This run uses the IHP SG13G2 PDK with a modified .lib file. The gates' delay, capacitance and power values were changed, so the results differ from those of the original IHP SG13G2. The other PDK files (.lef, .gds, wire RC) are unchanged.

$ cat src/rtl/pipe_pkg.sv
// Shared definitions for the issue controller in front of the 4-stage
// regbank/ALU/memory pipeline.
package pipe_pkg;
    localparam int REG_W    = 4;
    localparam int ADDR_W   = 8;
    localparam int DATA_W   = 16;
    localparam int PIPE_LAT = 3;

    localparam logic [REG_W-1:0] ADD  = 4'd0;
    localparam logic [REG_W-1:0] SUB  = 4'd1;
    localparam logic [REG_W-1:0] MUL  = 4'd2;
    localparam logic [REG_W-1:0] SEL  = 4'd3;
    localparam logic [REG_W-1:0] AND  = 4'd4;
    localparam logic [REG_W-1:0] OR   = 4'd5;
    localparam logic [REG_W-1:0] XOR  = 4'd6;
    localparam logic [REG_W-1:0] NEGA = 4'd7;
    localparam logic [REG_W-1:0] NEGB = 4'd8;
    localparam logic [REG_W-1:0] SRA  = 4'd9;
    localparam logic [REG_W-1:0] SRL  = 4'd10;
    localparam logic [REG_W-1:0] SLA  = 4'd11;
    localparam logic [REG_W-1:0] FUNC_MAX = SLA;

    typedef struct packed {
        logic [REG_W-1:0]  rs1;
        logic [REG_W-1:0]  rs2;
        logic [REG_W-1:0]  rd;
        logic [REG_W-1:0]  func;
        logic [ADDR_W-1:0] addr;
    } instr_t;

    function automatic logic func_legal(input logic [REG_W-1:0] f);
        return f <= FUNC_MAX;
    endfunction
endpackage

$ cat src/rtl/pipe_issue_fifo.sv
// Instruction queue ahead of the issue stage; flush empties it in one edge.
module pipe_issue_fifo
    import pipe_pkg::*;
#(
    parameter int DEPTH = 4
) (
    input  logic                   clk1,
    input  logic                   rst,
    input  logic                   push,
    input  logic                   pop,
    input  logic                   flush,
    input  instr_t                 din,
    output instr_t                 dout,
    output logic                   full,
    output logic                   empty,
    output logic [$clog2(DEPTH):0] count
);
    localparam int AW = $clog2(DEPTH);

    instr_t        mem [DEPTH];
    logic [AW-1:0] wr_ptr;
    logic [AW-1:0] rd_ptr;

    assign dout  = mem[rd_ptr];
    assign full  = (count == (AW+1)'(DEPTH));
    assign empty = (count == '0);

    always_ff @(posedge clk1 or posedge rst) begin
        if (rst) begin
            wr_ptr <= '0;
            rd_ptr <= '0;
            count  <= '0;
        end else if (flush) begin
            wr_ptr <= '0;
            rd_ptr <= '0;
            count  <= '0;
        end else begin
            if (push) wr_ptr <= wr_ptr + 1'b1;
            if (pop)  rd_ptr <= rd_ptr + 1'b1;
            case ({push, pop})
                2'b10:   count <= count + 1'b1;
                2'b01:   count <= count - 1'b1;
                default: ;
            endcase
        end
    end

    // Storage needs no reset; count/pointers define what is valid.
    always_ff @(posedge clk1) begin
        if (push && !flush) mem[wr_ptr] <= din;
    end
endmodule

$ cat src/rtl/pipe_issue_ctrl.sv
// Issue controller: queues instructions, holds the FIFO head while it reads a
// register still being produced by one of the two most recent issues.
module pipe_issue_ctrl
    import pipe_pkg::*;
#(
    parameter int DEPTH = 4,
    parameter int CNT_W = 16
) (
    input  logic              clk1,
    input  logic              rst,
    input  logic              in_valid,
    output logic              in_ready,
    input  logic [REG_W-1:0]  in_rs1,
    input  logic [REG_W-1:0]  in_rs2,
    input  logic [REG_W-1:0]  in_rd,
    input  logic [REG_W-1:0]  in_func,
    input  logic [ADDR_W-1:0] in_addr,
    input  logic              flush,
    output logic              iss_valid,
    output logic [REG_W-1:0]  iss_rs1,
    output logic [REG_W-1:0]  iss_rs2,
    output logic [REG_W-1:0]  iss_rd,
    output logic [REG_W-1:0]  iss_func,
    output logic [ADDR_W-1:0] iss_addr,
    output logic              retire,
    output logic              busy,
    output logic              illegal,
    output logic [CNT_W-1:0]  stall_cnt
);
    instr_t                 in_ins, head, iss_q;
    logic                   full, empty;
    logic [$clog2(DEPTH):0] count;
    logic                   accept, legal, push, hazard, issue, stall;
    logic [REG_W-1:0]       sb_rd;
    logic                   sb_valid;
    logic [PIPE_LAT:1]      vld_pipe;

    assign in_ins   = {in_rs1, in_rs2, in_rd, in_func, in_addr};
    assign in_ready = !full && !flush;
    assign accept   = in_valid && in_ready;
    assign legal    = func_legal(in_func);
    assign push     = accept && legal;

    pipe_issue_fifo #(.DEPTH(DEPTH)) u_fifo (
        .clk1  (clk1),
        .rst   (rst),
        .push  (push),
        .pop   (issue),
        .flush (flush),
        .din   (in_ins),
        .dout  (head),
        .full  (full),
        .empty (empty),
        .count (count)
    );

    // rd lands at end of t+2, so the issuing and the previous instruction
    // are the only producers a new reader can still race.
    assign hazard = (iss_valid && (head.rs1 == iss_q.rd || head.rs2 == iss_q.rd)) ||
                    (sb_valid  && (head.rs1 == sb_rd    || head.rs2 == sb_rd));
    assign issue  = !empty && !hazard && !flush;
    assign stall  = !empty &&  hazard && !flush;

    always_ff @(posedge clk1 or posedge rst) begin
        if (rst) begin
            iss_valid <= 1'b0;
            iss_q     <= '0;
            sb_rd     <= '0;
            sb_valid  <= 1'b0;
            vld_pipe  <= '0;
            illegal   <= 1'b0;
            stall_cnt <= '0;
        end else begin
            iss_valid <= issue;
            if (issue) iss_q <= head;
            sb_rd     <= iss_q.rd;
            sb_valid  <= iss_valid;
            vld_pipe  <= {vld_pipe[PIPE_LAT-1:1], iss_valid};
            illegal   <= accept && !legal;
            if (stall && stall_cnt != {CNT_W{1'b1}})
                stall_cnt <= stall_cnt + 1'b1;
        end
    end

    assign iss_rs1  = iss_q.rs1;
    assign iss_rs2  = iss_q.rs2;
    assign iss_rd   = iss_q.rd;
    assign iss_func = iss_q.func;
    assign iss_addr = iss_q.addr;
    assign retire   = vld_pipe[PIPE_LAT];
    assign busy     = (count != '0) || iss_valid || (|vld_pipe);
endmodule
$ cat config.mk
export PLATFORM = ihp-sg13g2
export DESIGN_NAME = pipe_issue_ctrl
export DESIGN_NICKNAME = d
export VERILOG_FILES = /design/src/rtl/pipe_pkg.sv /design/src/rtl/pipe_issue_fifo.sv /design/src/rtl/pipe_issue_ctrl.sv
export SDC_FILE = /design/constraint.sdc
export NUM_CORES = 1
export LEC_CHECK = 0
export ABC_CLOCK_PERIOD_IN_PS = 4100
export BUFFER_PORTS_ARGS = -buffer_cell sg13g2_buf_2
export CAP_MARGIN = 20
export CORE_ASPECT_RATIO = 2
export CORE_MARGIN = 30
export CORE_UTILIZATION = 35
export DETAILED_ROUTE_END_ITERATION = 10
export GPL_TIMING_DRIVEN = 0
export LIB_FILES = /design/modified/sg13g2_stdcell_typ_1p20V_25C.lib
export PLACE_DENSITY = 0.64
export SLEW_MARGIN = 10
export SYNTH_ARGS = -nofsm -noshare
export SYNTH_HDL_FRONTEND = slang
export SYNTH_HIERARCHICAL = 1
export SYNTH_SLANG_ARGS = --single-unit
$ cat constraint.sdc
create_clock -name clk1 -period 4.1 [get_ports clk1]
set_clock_uncertainty 0.1 [all_clocks]
set_input_delay 0.205 -clock clk1 [delete_from_list [all_inputs] [get_ports clk1]]
set_output_delay 0.205 -clock clk1 [all_outputs]
set_load 0.02 [all_outputs]
$ cat ihp-sg13g2_excerpts/config.mk
# Some lines of ihp-sg13g2/config.mk
# A value set with ?= is a default, which the design's own settings replace.
export DONT_USE_CELLS += \
sg13g2_lgcp_1 \
sg13g2_sighold \
sg13g2_slgcp_1 \
sg13g2_dfrbp_2
export CORE_MARGIN ?= 17.5
export PLACE_DENSITY ?= 0.65
export MIN_ROUTING_LAYER    ?= Metal2
export MAX_ROUTING_LAYER    ?= Metal5
$ cat ihp-sg13g2_excerpts/tech.lef
# Some lines of ihp-sg13g2/lef/sg13g2_tech.lef
LAYER Metal1
  TYPE ROUTING ;
  DIRECTION HORIZONTAL ;
  PITCH 0.42 ;
  WIDTH 0.16 ;
END Metal1
LAYER Metal2
  TYPE ROUTING ;
  DIRECTION VERTICAL ;
  PITCH 0.48 ;
  WIDTH 0.20 ;
END Metal2
LAYER Metal3
  TYPE ROUTING ;
  DIRECTION HORIZONTAL ;
  PITCH 0.42 ;
  WIDTH 0.20 ;
END Metal3
LAYER Metal4
  TYPE ROUTING ;
  DIRECTION VERTICAL ;
  PITCH 0.48 ;
  WIDTH 0.20 ;
END Metal4
LAYER Metal5
  TYPE ROUTING ;
  DIRECTION HORIZONTAL ;
  PITCH 0.42 ;
  WIDTH 0.20 ;
END Metal5
# Some lines of ihp-sg13g2/lef/sg13g2_stdcell.lef
SITE CoreSite
  CLASS CORE ;
  SIZE 0.48 BY 3.78 ;
END CoreSite
$ cat ihp-sg13g2_excerpts/setRC.tcl
# Some lines of ihp-sg13g2/setRC.tcl
# Resistance in kohm and capacitance in pF, per um of wire. Final timing uses extracted values instead.
set_layer_rc -layer Metal2 -resistance 2.53519E-03 -capacitance 1.69121E-04
set_layer_rc -layer Metal3 -resistance 1.54329E-03 -capacitance 1.82832E-04
set_layer_rc -layer Metal4 -resistance 6.31424E-04 -capacitance 1.66454E-04
set_layer_rc -layer Metal5 -resistance 6.84051E-04 -capacitance 8.57431E-05
set_wire_rc -signal -resistance 2.07259E-03 -capacitance 1.73072E-04
set_wire_rc -clock -resistance 2.48603E-03 -capacitance 1.44812E-04
$ cat ihp-sg13g2_excerpts/modified/cells.lib
/* Modified .lib (not the original IHP SG13G2 values) */
/* An excerpt, not the whole library; the values are the modified ones that the flow read. Cells:
   for some kinds of gate, the type with the most total area after synthesis. Some cells of the
   worst setup path after layout are included. Delay tables are given for some arcs of that path,
   cut to the rows and columns near its slews and loads. Where several tables fit an arc's edges,
   the slowest sets its delay; tables that set no delay on this path are left out. Further tables
   are examples, with their first few index points only. Other cells, attributes and tables are
   omitted. */
/* /design/modified/sg13g2_stdcell_typ_1p20V_25C.lib (modified) */
library (sg13g2_stdcell_typ_1p20V_25C) {
  delay_model : table_lookup;
  capacitive_load_unit (1,pf);
  leakage_power_unit : "1pW";
  time_unit : "1ns";
  voltage_unit : "1V";
  nom_voltage : 1.2;
  power_lut_template (POWER_7x7ds1) {
    variable_1 : input_transition_time;
    variable_2 : total_output_net_capacitance;
  }
  lu_table_template (TIMING_DELAY_7x7ds1) {
    variable_1 : input_net_transition;
    variable_2 : total_output_net_capacitance;
  }
  power_lut_template (passive_POWER_7x1ds1) {
    variable_1 : input_transition_time;
  }
  cell (sg13g2_a21o_2) {
    area : 14.5152;
    cell_leakage_power : 163.731;
    pin (X) {
      direction : "output";
      function : "((A1*A2)+B1)";
    }
    pin (A1) {
      direction : "input";
      capacitance : 0.00350746;
    }
    pin (A2) {
      direction : "input";
      capacitance : 0.00349978;
    }
    pin (B1) {
      direction : "input";
      capacitance : 0.00332572;
    }
  }
  cell (sg13g2_a22oi_1) {
    area : 10.8486;
    pin (Y) {
      direction : "output";
      function : "!((A1*A2)+(B1*B2))";
      timing () {
        related_pin : "A2";
        timing_sense : negative_unate;
        timing_type : combinational;
        when : "(A1 * B1)";
        cell_rise (TIMING_DELAY_7x7ds1) {
          index_1 ("0.0186, 0.0966");
          index_2 ("0.001, 0.0234");
          values ( \
            "0.10191, 0.319002", \
            "0.151786, 0.375079" \
          );
        }
      }
    }
    pin (A1) {
      direction : "input";
      capacitance : 0.00375537;
    }
    pin (A2) {
      direction : "input";
      capacitance : 0.00374578;
    }
    pin (B1) {
      direction : "input";
      capacitance : 0.00367582;
    }
    pin (B2) {
      direction : "input";
      capacitance : 0.00364862;
    }
  }
  cell (sg13g2_and4_1) {
    area : 14.5152;
    cell_leakage_power : 157.985;
    pin (X) {
      direction : "output";
      function : "(A*B*C*D)";
      timing () {
        related_pin : "A";
        timing_sense : positive_unate;
        timing_type : combinational;
        cell_rise (TIMING_DELAY_7x7ds1) {
          index_1 ("0.0186, 0.0966, 0.174");
          index_2 ("0.001, 0.0234, 0.039");
          values ( \
            "0.119472, 0.206483, 0.254329", \
            "0.151053, 0.238784, 0.286545", \
            "0.176846, 0.26554, 0.313619" \
          );
        }
      }
    }
    pin (A) {
      direction : "input";
      capacitance : 0.00229868;
    }
    pin (B) {
      direction : "input";
      capacitance : 0.00242092;
    }
    pin (C) {
      direction : "input";
      capacitance : 0.00241645;
    }
    pin (D) {
      direction : "input";
      capacitance : 0.00242418;
    }
  }
  cell (sg13g2_buf_1) {
    area : 7.2576;
    pin (X) {
      direction : "output";
      function : "A";
      timing () {
        related_pin : "A";
        timing_sense : positive_unate;
        timing_type : combinational;
        cell_rise (TIMING_DELAY_7x7ds1) {
          index_1 ("0.0966, 0.174");
          index_2 ("0.0234, 0.039");
          values ( \
            "0.161166, 0.208305", \
            "0.184441, 0.23149" \
          );
        }
      }
    }
    pin (A) {
      direction : "input";
      capacitance : 0.00199178;
    }
  }
  cell (sg13g2_buf_8) {
    area : 23.5872;
    cell_leakage_power : 637.275;
    pin (X) {
      direction : "output";
      function : "A";
    }
    pin (A) {
      direction : "input";
      capacitance : 0.00753789;
    }
  }
  cell (sg13g2_dfrbpq_1) {
    area : 48.9888;
    cell_leakage_power : 418.623;
    pin (Q) {
      direction : "output";
      function : "IQ";
    }
    pin (CLK) {
      direction : "input";
      capacitance : 0.00335131;
      internal_power () {
        rise_power (passive_POWER_7x1ds1) {
          index_1 ("0.0186, 0.0966");
          values ( \
            "0.0140294, 0.0135388" \
          );
        }
      }
    }
    pin (D) {
      direction : "input";
      capacitance : 0.00171774;
    }
    pin (RESET_B) {
      direction : "input";
      capacitance : 0.00615486;
    }
    ff (IQ,IQN) {
      clear : "RESET_B'";
      clocked_on : "CLK";
      next_state : "D";
    }
  }
  cell (sg13g2_dfrbpq_2) {
    area : 50.8032;
    pin (Q) {
      direction : "output";
      function : "IQ";
      timing () {
        related_pin : "CLK";
        timing_sense : non_unate;
        timing_type : rising_edge;
        cell_rise (TIMING_DELAY_7x7ds1) {
          index_1 ("0.0186, 0.0966");
          index_2 ("0.001, 0.0468, 0.078");
          values ( \
            "0.175853, 0.251207, 0.296944", \
            "0.215279, 0.290624, 0.336327" \
          );
        }
      }
    }
    pin (CLK) {
      direction : "input";
      capacitance : 0.00336266;
    }
    pin (D) {
      direction : "input";
      capacitance : 0.00172217;
    }
    pin (RESET_B) {
      direction : "input";
      capacitance : 0.00620817;
    }
    ff (IQ,IQN) {
      clear : "RESET_B'";
      clocked_on : "CLK";
      next_state : "D";
    }
  }
  cell (sg13g2_inv_1) {
    area : 5.4432;
    cell_leakage_power : 80.6441;
    pin (Y) {
      direction : "output";
      function : "!(A)";
      timing () {
        related_pin : "A";
        timing_sense : negative_unate;
        timing_type : combinational;
        cell_fall (TIMING_DELAY_7x7ds1) {
          index_1 ("0.0186, 0.0966");
          index_2 ("0.0234, 0.039");
          values ( \
            "0.0829704, 0.122599", \
            "0.135527, 0.178804" \
          );
        }
      }
    }
    pin (A) {
      direction : "input";
      capacitance : 0.00324022;
    }
  }
  cell (sg13g2_mux2_1) {
    area : 18.144;
    cell_leakage_power : 241.412;
    pin (X) {
      direction : "output";
      function : "(!S*A0)+(S*A1)";
      timing () {
        related_pin : "S";
        timing_sense : negative_unate;
        timing_type : combinational;
        when : "(A0 * !A1)";
        cell_fall (TIMING_DELAY_7x7ds1) {
          index_1 ("0.0966, 0.174");
          index_2 ("0.001, 0.0234");
          values ( \
            "0.251108, 0.347476", \
            "0.282168, 0.378363" \
          );
        }
      }
      internal_power () {
        related_pin : "S";
        rise_power (POWER_7x7ds1) {
          index_1 ("0.0186, 0.0966");
          index_2 ("0.001, 0.0234, 0.039");
          values ( \
            "0.00934907, 0.00974109, 0.00976942", \
            "0.00925499, 0.00962713, 0.00968728" \
          );
        }
      }
    }
    pin (A0) {
      direction : "input";
      capacitance : 0.00269713;
    }
    pin (A1) {
      direction : "input";
      capacitance : 0.00279807;
    }
    pin (S) {
      direction : "input";
      capacitance : 0.0048988;
    }
  }
  cell (sg13g2_nand2_1) {
    area : 7.2576;
    cell_leakage_power : 82.8705;
    pin (Y) {
      direction : "output";
      function : "!(A*B)";
    }
    pin (A) {
      direction : "input";
      capacitance : 0.00236646;
    }
    pin (B) {
      direction : "input";
      capacitance : 0.00244206;
    }
  }
  cell (sg13g2_nand3b_1) {
    area : 12.7008;
    pin (Y) {
      direction : "output";
      function : "!(!A_N*B*C)";
      timing () {
        related_pin : "B";
        timing_sense : negative_unate;
        timing_type : combinational;
        cell_rise (TIMING_DELAY_7x7ds1) {
          index_1 ("0.0966, 0.174, 0.3294, 0.6408");
          index_2 ("0.001, 0.0234");
          values ( \
            "0.0946818, 0.226774", \
            "0.119998, 0.284715", \
            "0.15355, 0.376226", \
            "0.194854, 0.509349" \
          );
        }
      }
    }
    pin (A_N) {
      direction : "input";
      capacitance : 0.0018225;
    }
    pin (B) {
      direction : "input";
      capacitance : 0.00243793;
    }
    pin (C) {
      direction : "input";
      capacitance : 0.00245167;
    }
  }
  cell (sg13g2_nor2b_1) {
    area : 9.072;
    pin (Y) {
      direction : "output";
      function : "!(A+!B_N)";
      timing () {
        related_pin : "B_N";
        timing_sense : positive_unate;
        timing_type : combinational;
        cell_fall (TIMING_DELAY_7x7ds1) {
          index_1 ("0.0966, 0.174");
          index_2 ("0.001, 0.0234");
          values ( \
            "0.15972, 0.255166", \
            "0.195583, 0.292726" \
          );
        }
      }
    }
    pin (A) {
      direction : "input";
      capacitance : 0.00251419;
    }
    pin (B_N) {
      direction : "input";
      capacitance : 0.0019487;
    }
  }
  cell (sg13g2_nor3_2) {
    area : 16.3296;
    cell_leakage_power : 161.568;
    pin (Y) {
      direction : "output";
      function : "!(A+B+C)";
    }
    pin (A) {
      direction : "input";
      capacitance : 0.00495333;
    }
    pin (B) {
      direction : "input";
      capacitance : 0.00494655;
    }
    pin (C) {
      direction : "input";
      capacitance : 0.00479179;
    }
  }
  cell (sg13g2_o21ai_1) {
    area : 9.072;
    cell_leakage_power : 105.111;
    pin (Y) {
      direction : "output";
      function : "!((A1+A2)*B1)";
      timing () {
        related_pin : "A2";
        timing_sense : negative_unate;
        timing_type : combinational;
        cell_fall (TIMING_DELAY_7x7ds1) {
          index_1 ("0.174, 0.3294");
          index_2 ("0.001, 0.0234, 0.039");
          values ( \
            "0.137746, 0.361703, 0.486322", \
            "0.165252, 0.446902, 0.586526" \
          );
        }
      }
    }
    pin (A1) {
      direction : "input";
      capacitance : 0.00330412;
    }
    pin (A2) {
      direction : "input";
      capacitance : 0.00327379;
    }
    pin (B1) {
      direction : "input";
      capacitance : 0.00314544;
    }
  }
  cell (sg13g2_or3_2) {
    area : 14.5152;
    cell_leakage_power : 138.012;
    pin (X) {
      direction : "output";
      function : "(A+B+C)";
      timing () {
        related_pin : "A";
        timing_sense : positive_unate;
        timing_type : combinational;
        cell_rise (TIMING_DELAY_7x7ds1) {
          index_1 ("0.0186, 0.0966, 0.174");
          index_2 ("0.001, 0.0468, 0.078");
          values ( \
            "0.113192, 0.225152, 0.291921", \
            "0.179732, 0.292766, 0.359342", \
            "0.227406, 0.343522, 0.409904" \
          );
        }
      }
    }
    pin (A) {
      direction : "input";
      capacitance : 0.00214612;
    }
    pin (B) {
      direction : "input";
      capacitance : 0.00209288;
    }
    pin (C) {
      direction : "input";
      capacitance : 0.00198927;
    }
  }
  cell (sg13g2_tiehi) {
    area : 7.2576;
    cell_leakage_power : 63.8727;
    pin (L_HI) {
      direction : "output";
      function : "1";
    }
  }
  cell (sg13g2_xor2_1) {
    area : 14.5152;
    cell_leakage_power : 262.44;
    pin (X) {
      direction : "output";
      function : "(A^B)";
      timing () {
        related_pin : "B";
        timing_sense : positive_unate;
        timing_type : combinational;
        when : "!A";
        cell_fall (TIMING_DELAY_7x7ds1) {
          index_1 ("0.0186, 0.0966");
          index_2 ("0.001, 0.0234");
          values ( \
            "0.157071, 0.275239", \
            "0.217625, 0.338596" \
          );
        }
      }
      internal_power () {
        related_pin : "B";
        rise_power (POWER_7x7ds1) {
          index_1 ("0.0186, 0.0966");
          index_2 ("0.001, 0.0234");
          values ( \
            "0.00593724, 0.0055874", \
            "0.00535498, 0.0053086" \
          );
        }
      }
    }
    pin (A) {
      direction : "input";
      capacitance : 0.00528565;
    }
    pin (B) {
      direction : "input";
      capacitance : 0.00472476;
    }
  }
}
Results with the modified .lib:
== Use of the excerpt's cells after synthesis ==
{| class="wikitable"
|+ Cells by type
! cell !! count !! area (um^2)
|-
| dfrbpq_1 || 152 || 7446.3
|-
| mux2_1 || 107 || 1941.4
|-
| xor2_1 || 25 || 362.9
|-
| buf_8 || 10 || 235.9
|-
| nor3_2 || 8 || 130.6
|-
| nand2_1 || 9 || 65.3
|-
| and4_1 || 4 || 58.1
|-
| buf_1 || 8 || 58.1
|-
| nand3b_1 || 4 || 50.8
|-
| nor2b_1 || 5 || 45.4
|-
| inv_1 || 8 || 43.5
|-
| or3_2 || 3 || 43.5
|-
| o21ai_1 || 2 || 18.1
|-
| a21o_2 || 1 || 14.5
|-
| a22oi_1 || 1 || 10.8
|-
| tiehi || 1 || 7.3
|-
| types not in the excerpt (19) || 91 || 1841.6
|-
| all cells || 439 || 12374.2
|}

== Slew, load and delay along the final worst setup path ==
With extracted wires. A load is pins plus wire; the timer also models wire resistance, so a delay can differ from the table's value at that load.

* Kind: register to register
* Clock arrival at the launching flip-flop: 0.3792 ns

{| class="wikitable"
|+ Arcs
! cell !! pins !! transitions !! input wire delay (ns) !! input transition (ns) !! fanout !! load capacitance (pF) !! arc delay (ns) !! arrival at the output (ns)
|-
| dfrbpq_2 || CLK to Q || rise to rise || 0.0000 || 0.0272 || 8 || 0.0703 || 0.2895 || 0.6687
|-
| buf_2 || A to X || rise to rise || 0.0011 || 0.1564 || 3 || 0.0369 || 0.1820 || 0.8518
|-
| buf_4 || A to X || rise to rise || 0.0008 || 0.0933 || 8 || 0.1026 || 0.2084 || 1.0610
|-
| mux4_1 || S0 to X || rise to fall || 0.0012 || 0.1227 || 2 || 0.0183 || 0.4454 || 1.5076
|-
| buf_1 || A to X || fall to fall || 0.0005 || 0.1284 || 2 || 0.0085 || 0.1218 || 1.6299
|-
| xor2_1 || B to X || fall to fall || 0.0000 || 0.0411 || 1 || 0.0077 || 0.2103 || 1.8403
|-
| nor4_2 || C to Y || fall to rise || 0.0001 || 0.1451 || 1 || 0.0102 || 0.3148 || 2.1551
|-
| o21ai_1 || A2 to Y || rise to fall || 0.0002 || 0.2692 || 2 || 0.0088 || 0.2444 || 2.3997
|-
| nand3b_1 || B to Y || fall to rise || 0.0001 || 0.1812 || 1 || 0.0028 || 0.1351 || 2.5349
|-
| buf_1 || A to X || rise to rise || 0.0000 || 0.1012 || 7 || 0.0382 || 0.2070 || 2.7419
|-
| buf_2 || A to X || rise to rise || 0.0001 || 0.1739 || 3 || 0.0364 || 0.1870 || 2.9291
|-
| buf_4 || A to X || rise to rise || 0.0005 || 0.0929 || 8 || 0.0675 || 0.1779 || 3.1075
|-
| inv_1 || A to Y || rise to fall || 0.0000 || 0.0897 || 7 || 0.0327 || 0.1561 || 3.2636
|-
| nor2b_1 || B_N to Y || fall to fall || 0.0007 || 0.1292 || 1 || 0.0049 || 0.1915 || 3.4558
|-
| a22oi_1 || A2 to Y || fall to rise || 0.0000 || 0.0546 || 1 || 0.0063 || 0.1766 || 3.6324
|-
| mux2_1 || S to X || rise to fall || 0.0001 || 0.1519 || 1 || 0.0045 || 0.2885 || 3.9209
|}

* Data arrival time: 3.9210 ns
* Data required time: 4.2494 ns
* Setup slack: 0.3284 ns

Results with the modified .lib:
==> impl_metrics.ini <==
[timing]
finalCriticalPeriod_ns = 3.772
tightest_slew_ns = 0.7013
finalSetupTns_ns = 0
finalSetupViolCount = 0
max_clock_freq_ghz = 0.2651
maxSlewViolCount = 0
rsz0062_at_grt = false
drv_fanout = 1
finalHoldViolCount = 0
relSlewSlack_pct = 72.03
finalCritPeriodShare_pct = 91.99

[power]
p_leak_uw = 1.410
powerDensity_nw_per_um2 = 441.6
ir_drop_mv = 6.139

[outcome]
violations = fanout limit
outcome = complete, but fails checks

[detailed_routing]
wl_per_cell_um = 33.08
drtAntennaViolNets = 0
vias_per_cell = 5.718
drtIter0Drc = 150
wirelength_mm = 23.62
vias = 4083
drc = 0
drtPass1Iterations = 4

[finish]
antenna_cells = 0
drive_above_1_share_pct = 26.19
final_nets = 736
fin_cells = 714
synthToLayoutAreaGrowth_pct = 29.33
fill_cells = 1945
final_area_um2 = 16000

[clock_network]
cts_num_sinks = 152
clk_pin_slew_worst_paths_ns = 0.03
cts-root-buf = buf_8
cts_buffers = 49
h-tree-depth = 5
insertion_delay_ns = 0.39
cts_tree = done
clk_path_buf_depth = 3

[die]
n_tap_cell = 0
chipHeight_um = 325.9
core_area_um2 = 35050
start_util_pct = 35.30
ios = 73
die_area_um2 = 62890
rows = 70
die_x_um = 193.0

[synth]
synth_seq_area_share_pct = 60.18
synth_warnings = 4
ys_top_cells_by_area = dfrbpq_1 60%, mux2_1 16%, mux4_1 7.4%
synth_area_per_cell_um2 = 28.19
synth_area_leader_cell = dfrbpq_1
ys_types = 35
syn_area_um2 = 12370
synth_cells = 439
ys_ff_latch = 152
yosysTopAreaCellShare_pct = 60.18

[place]
place_inst = 630
hpwl_mm = 18.00
gp_congestion = 0.4955
numPortBuffers = 72
postPlaceCellArea_um2 = 13890

[worst_setup_path]
cp_max_fo = 8
cp_slowest_cell = mux4_1
path_delay_family = buffers and inverters
path_cells = buf_2, buf_4, mux4_1, buf_1, xor2_1, nor4_2, o21ai_1, nand3b_1, buf_1, buf_2, buf_4, inv_1, nor2b_1, a22oi_1, mux2_1
path_class = reg -> reg
cp-end-kind = flip-flop
crit_arrival_ns = 3.92
start_kind = flip-flop
slowest_delay_ns = 0.45
cp_num_buf_inv = 7
required_ns = 4.25

[global_route]
grt_max_degree = 17
grt_first_pass_wirelength_mm = 35.49
gr-total-overflow = 0
grt_use_total_pct = 5.153
grt_antenna_before_repair = 0
grt_pass1_vias = 4690

[hold_path]
hold_class = in -> reg

[flow_run]
cap_violations = 0
==> final cells by class <==
class	count	area (µm²)	share of cell area (%)
Timing Repair Buffer	124	1279	7.993
Multi-Input combinational cell	256	4549	28.42
Inverter	8	43.55	0.2721
Buffer	21	366.5	2.290
Clock buffer	57	1620	10.12
Sequential cell	152	7448	46.54
Tie cell	96	696.7	4.354
==> per-layer routing <==
layer | GRT usage, % | wire (µm)
Metal2 | 13.48 | 13620
Metal3 | 7.627 | 9712
Metal4 | 0.06963 | 288
Metal5 | 0 | 0
==> state kept, by name (all words and copies together) (netlist names), 3 cells and up <==
name,count
iss_addr,8
iss_func,4
iss_rd,4
iss_rs1,4
iss_rs2,4
sb_rd,4
stall_cnt,16
u_fifo/count,3
u_fifo/mem,96
vld_pipe,3
==> metrics by stage <==
step / hold WS [ns] / worst slack, ns / utilization (%) / power, µW
6_report: 0.01747 / 0.3284 / 45.65 / 7068
5_1_grt: 0.007310 / 0.01956 / 45.65 / 7291
4_1_cts: 0.00004441 / 0.04558 / 45.55 / 7095
3_5_place_dp: 0.1140 / -0.7316 / 39.63 / 4673
3_3_place_gp: 0.1083 / -0.2566 / 39.13 / 4620
2_1_floorplan: 0.1032 / 0.6456 / - / 4268
==> cells in the final DEF (no fill, tap or decap) <==
master and instances:
dfrbpq_1 151, mux2_1 107, tiehi 96, buf_2 76, buf_8 43, buf_1 29
xor2_1 25, dlygate4sd3_1 24, mux4_1 24, mux2_2 17, buf_16 17, buf_4 13
nor2_1 12, xnor2_1 11, nand2_1 9, inv_1 8, nor3_2 8, nor4_2 6
nor2b_1 5, and4_1 4, and2_1 4, nand3b_1 4, or3_2 3, o21ai_1 2
nand4_1 2, nand2b_1 2, nor3_1 2, or2_2 1, a21o_2 1, nand3_1 1
a21oi_1 1, nor4_1 1, a21o_1 1, or4_1 1, a22oi_1 1, nand2b_2 1
dfrbpq_2 1
==> cells by family (layout without fill, tap and decap cells) <==
family	count (synthesis)	count (layout)	synth area share [%]
flops	152	152	60.18
mux	148	148	25.82
simple gates	66	66	5.836
xor+xnor	36	36	4.223
buf+inv	30	210	3.358
compound gates	6	6	0.5276
other cells	1	96	0.05865
==> worst register-to-register path, delay by kind of cell, from the launching register on <==
| kind | cells | stage delay (ns) |
|---|---|---|
| XOR/XNOR | 1 | 0.21 |
| multiplexers | 2 | 0.74 |
| AO/OA/AOI/OAI | 2 | 0.42 |
| buffers and inverters | 7 | 1.25 |
| AND/OR/NAND/NOR | 3 | 0.64 |
| flip-flops | 1 | 0.29 |
==> synth_stat cells <==
master / count
dfrbpq_1: 152
mux2_1: 107
xor2_1: 25
mux4_1: 24
mux2_2: 17
nor2_1: 12
xnor2_1: 11
buf_8: 10
nand2_1: 9
buf_1: 8
inv_1: 8
nor3_2: 8
nor2b_1: 5
nor4_1: 5
and2_1: 4
and4_1: 4
nand3b_1: 4
or3_2: 3
buf_2: 2
nand2b_1: 2
nand4_1: 2
nor3_1: 2
nor4_2: 2
o21ai_1: 2
a21o_1: 1
a21o_2: 1
a21oi_1: 1
a22oi_1: 1
buf_16: 1
buf_4: 1
nand2b_2: 1
nand3_1: 1
or2_2: 1
or4_1: 1
tiehi: 1
==> where the power goes <==
group | switching, µW | internal (µW) | total [µW]
Sequential | 180 | 3320 | 3500
Combinational | 478 | 731 | 1210
Clock | 518 | 1840 | 2360
==> final timing paths <==
kind / startpoint / endpoint / slack, ns / depth (start not counted)
min in group asynchronous: rst / u_fifo/wr_ptr[0]$_DFFE_PP0P_ / 0.21 / 2
max in group asynchronous: rst / iss_rd[1]$_DFFE_PP0P_ / 2.82 / 5
min: in_rs1[1] / u_fifo/mem[0][21]$_DFFE_PP_ / 0.02 / 2
max reg2reg: u_fifo/rd_ptr[0]$_DFFE_PP0P_ / u_fifo/count[2]$_DFFE_PP0P_ / 0.33 / 15
min reg2reg: vld_pipe[2]$_DFF_PP0_ / vld_pipe[3]$_DFF_PP0_ / 0.13 / 0
max: u_fifo/rd_ptr[0]$_DFFE_PP0P_ / u_fifo/count[2]$_DFFE_PP0P_ / 0.33 / 15
==> what timing repair did <==
action,4_1_cts,5_1_grt
hold endpoints to repair,66,0
endpoints found under the setup margin,29,4
setup buffers,4,0
gates resized for setup,6,5
pin swaps,0,2
hold buffers,24,0
(Power assumes the default switching activity.)
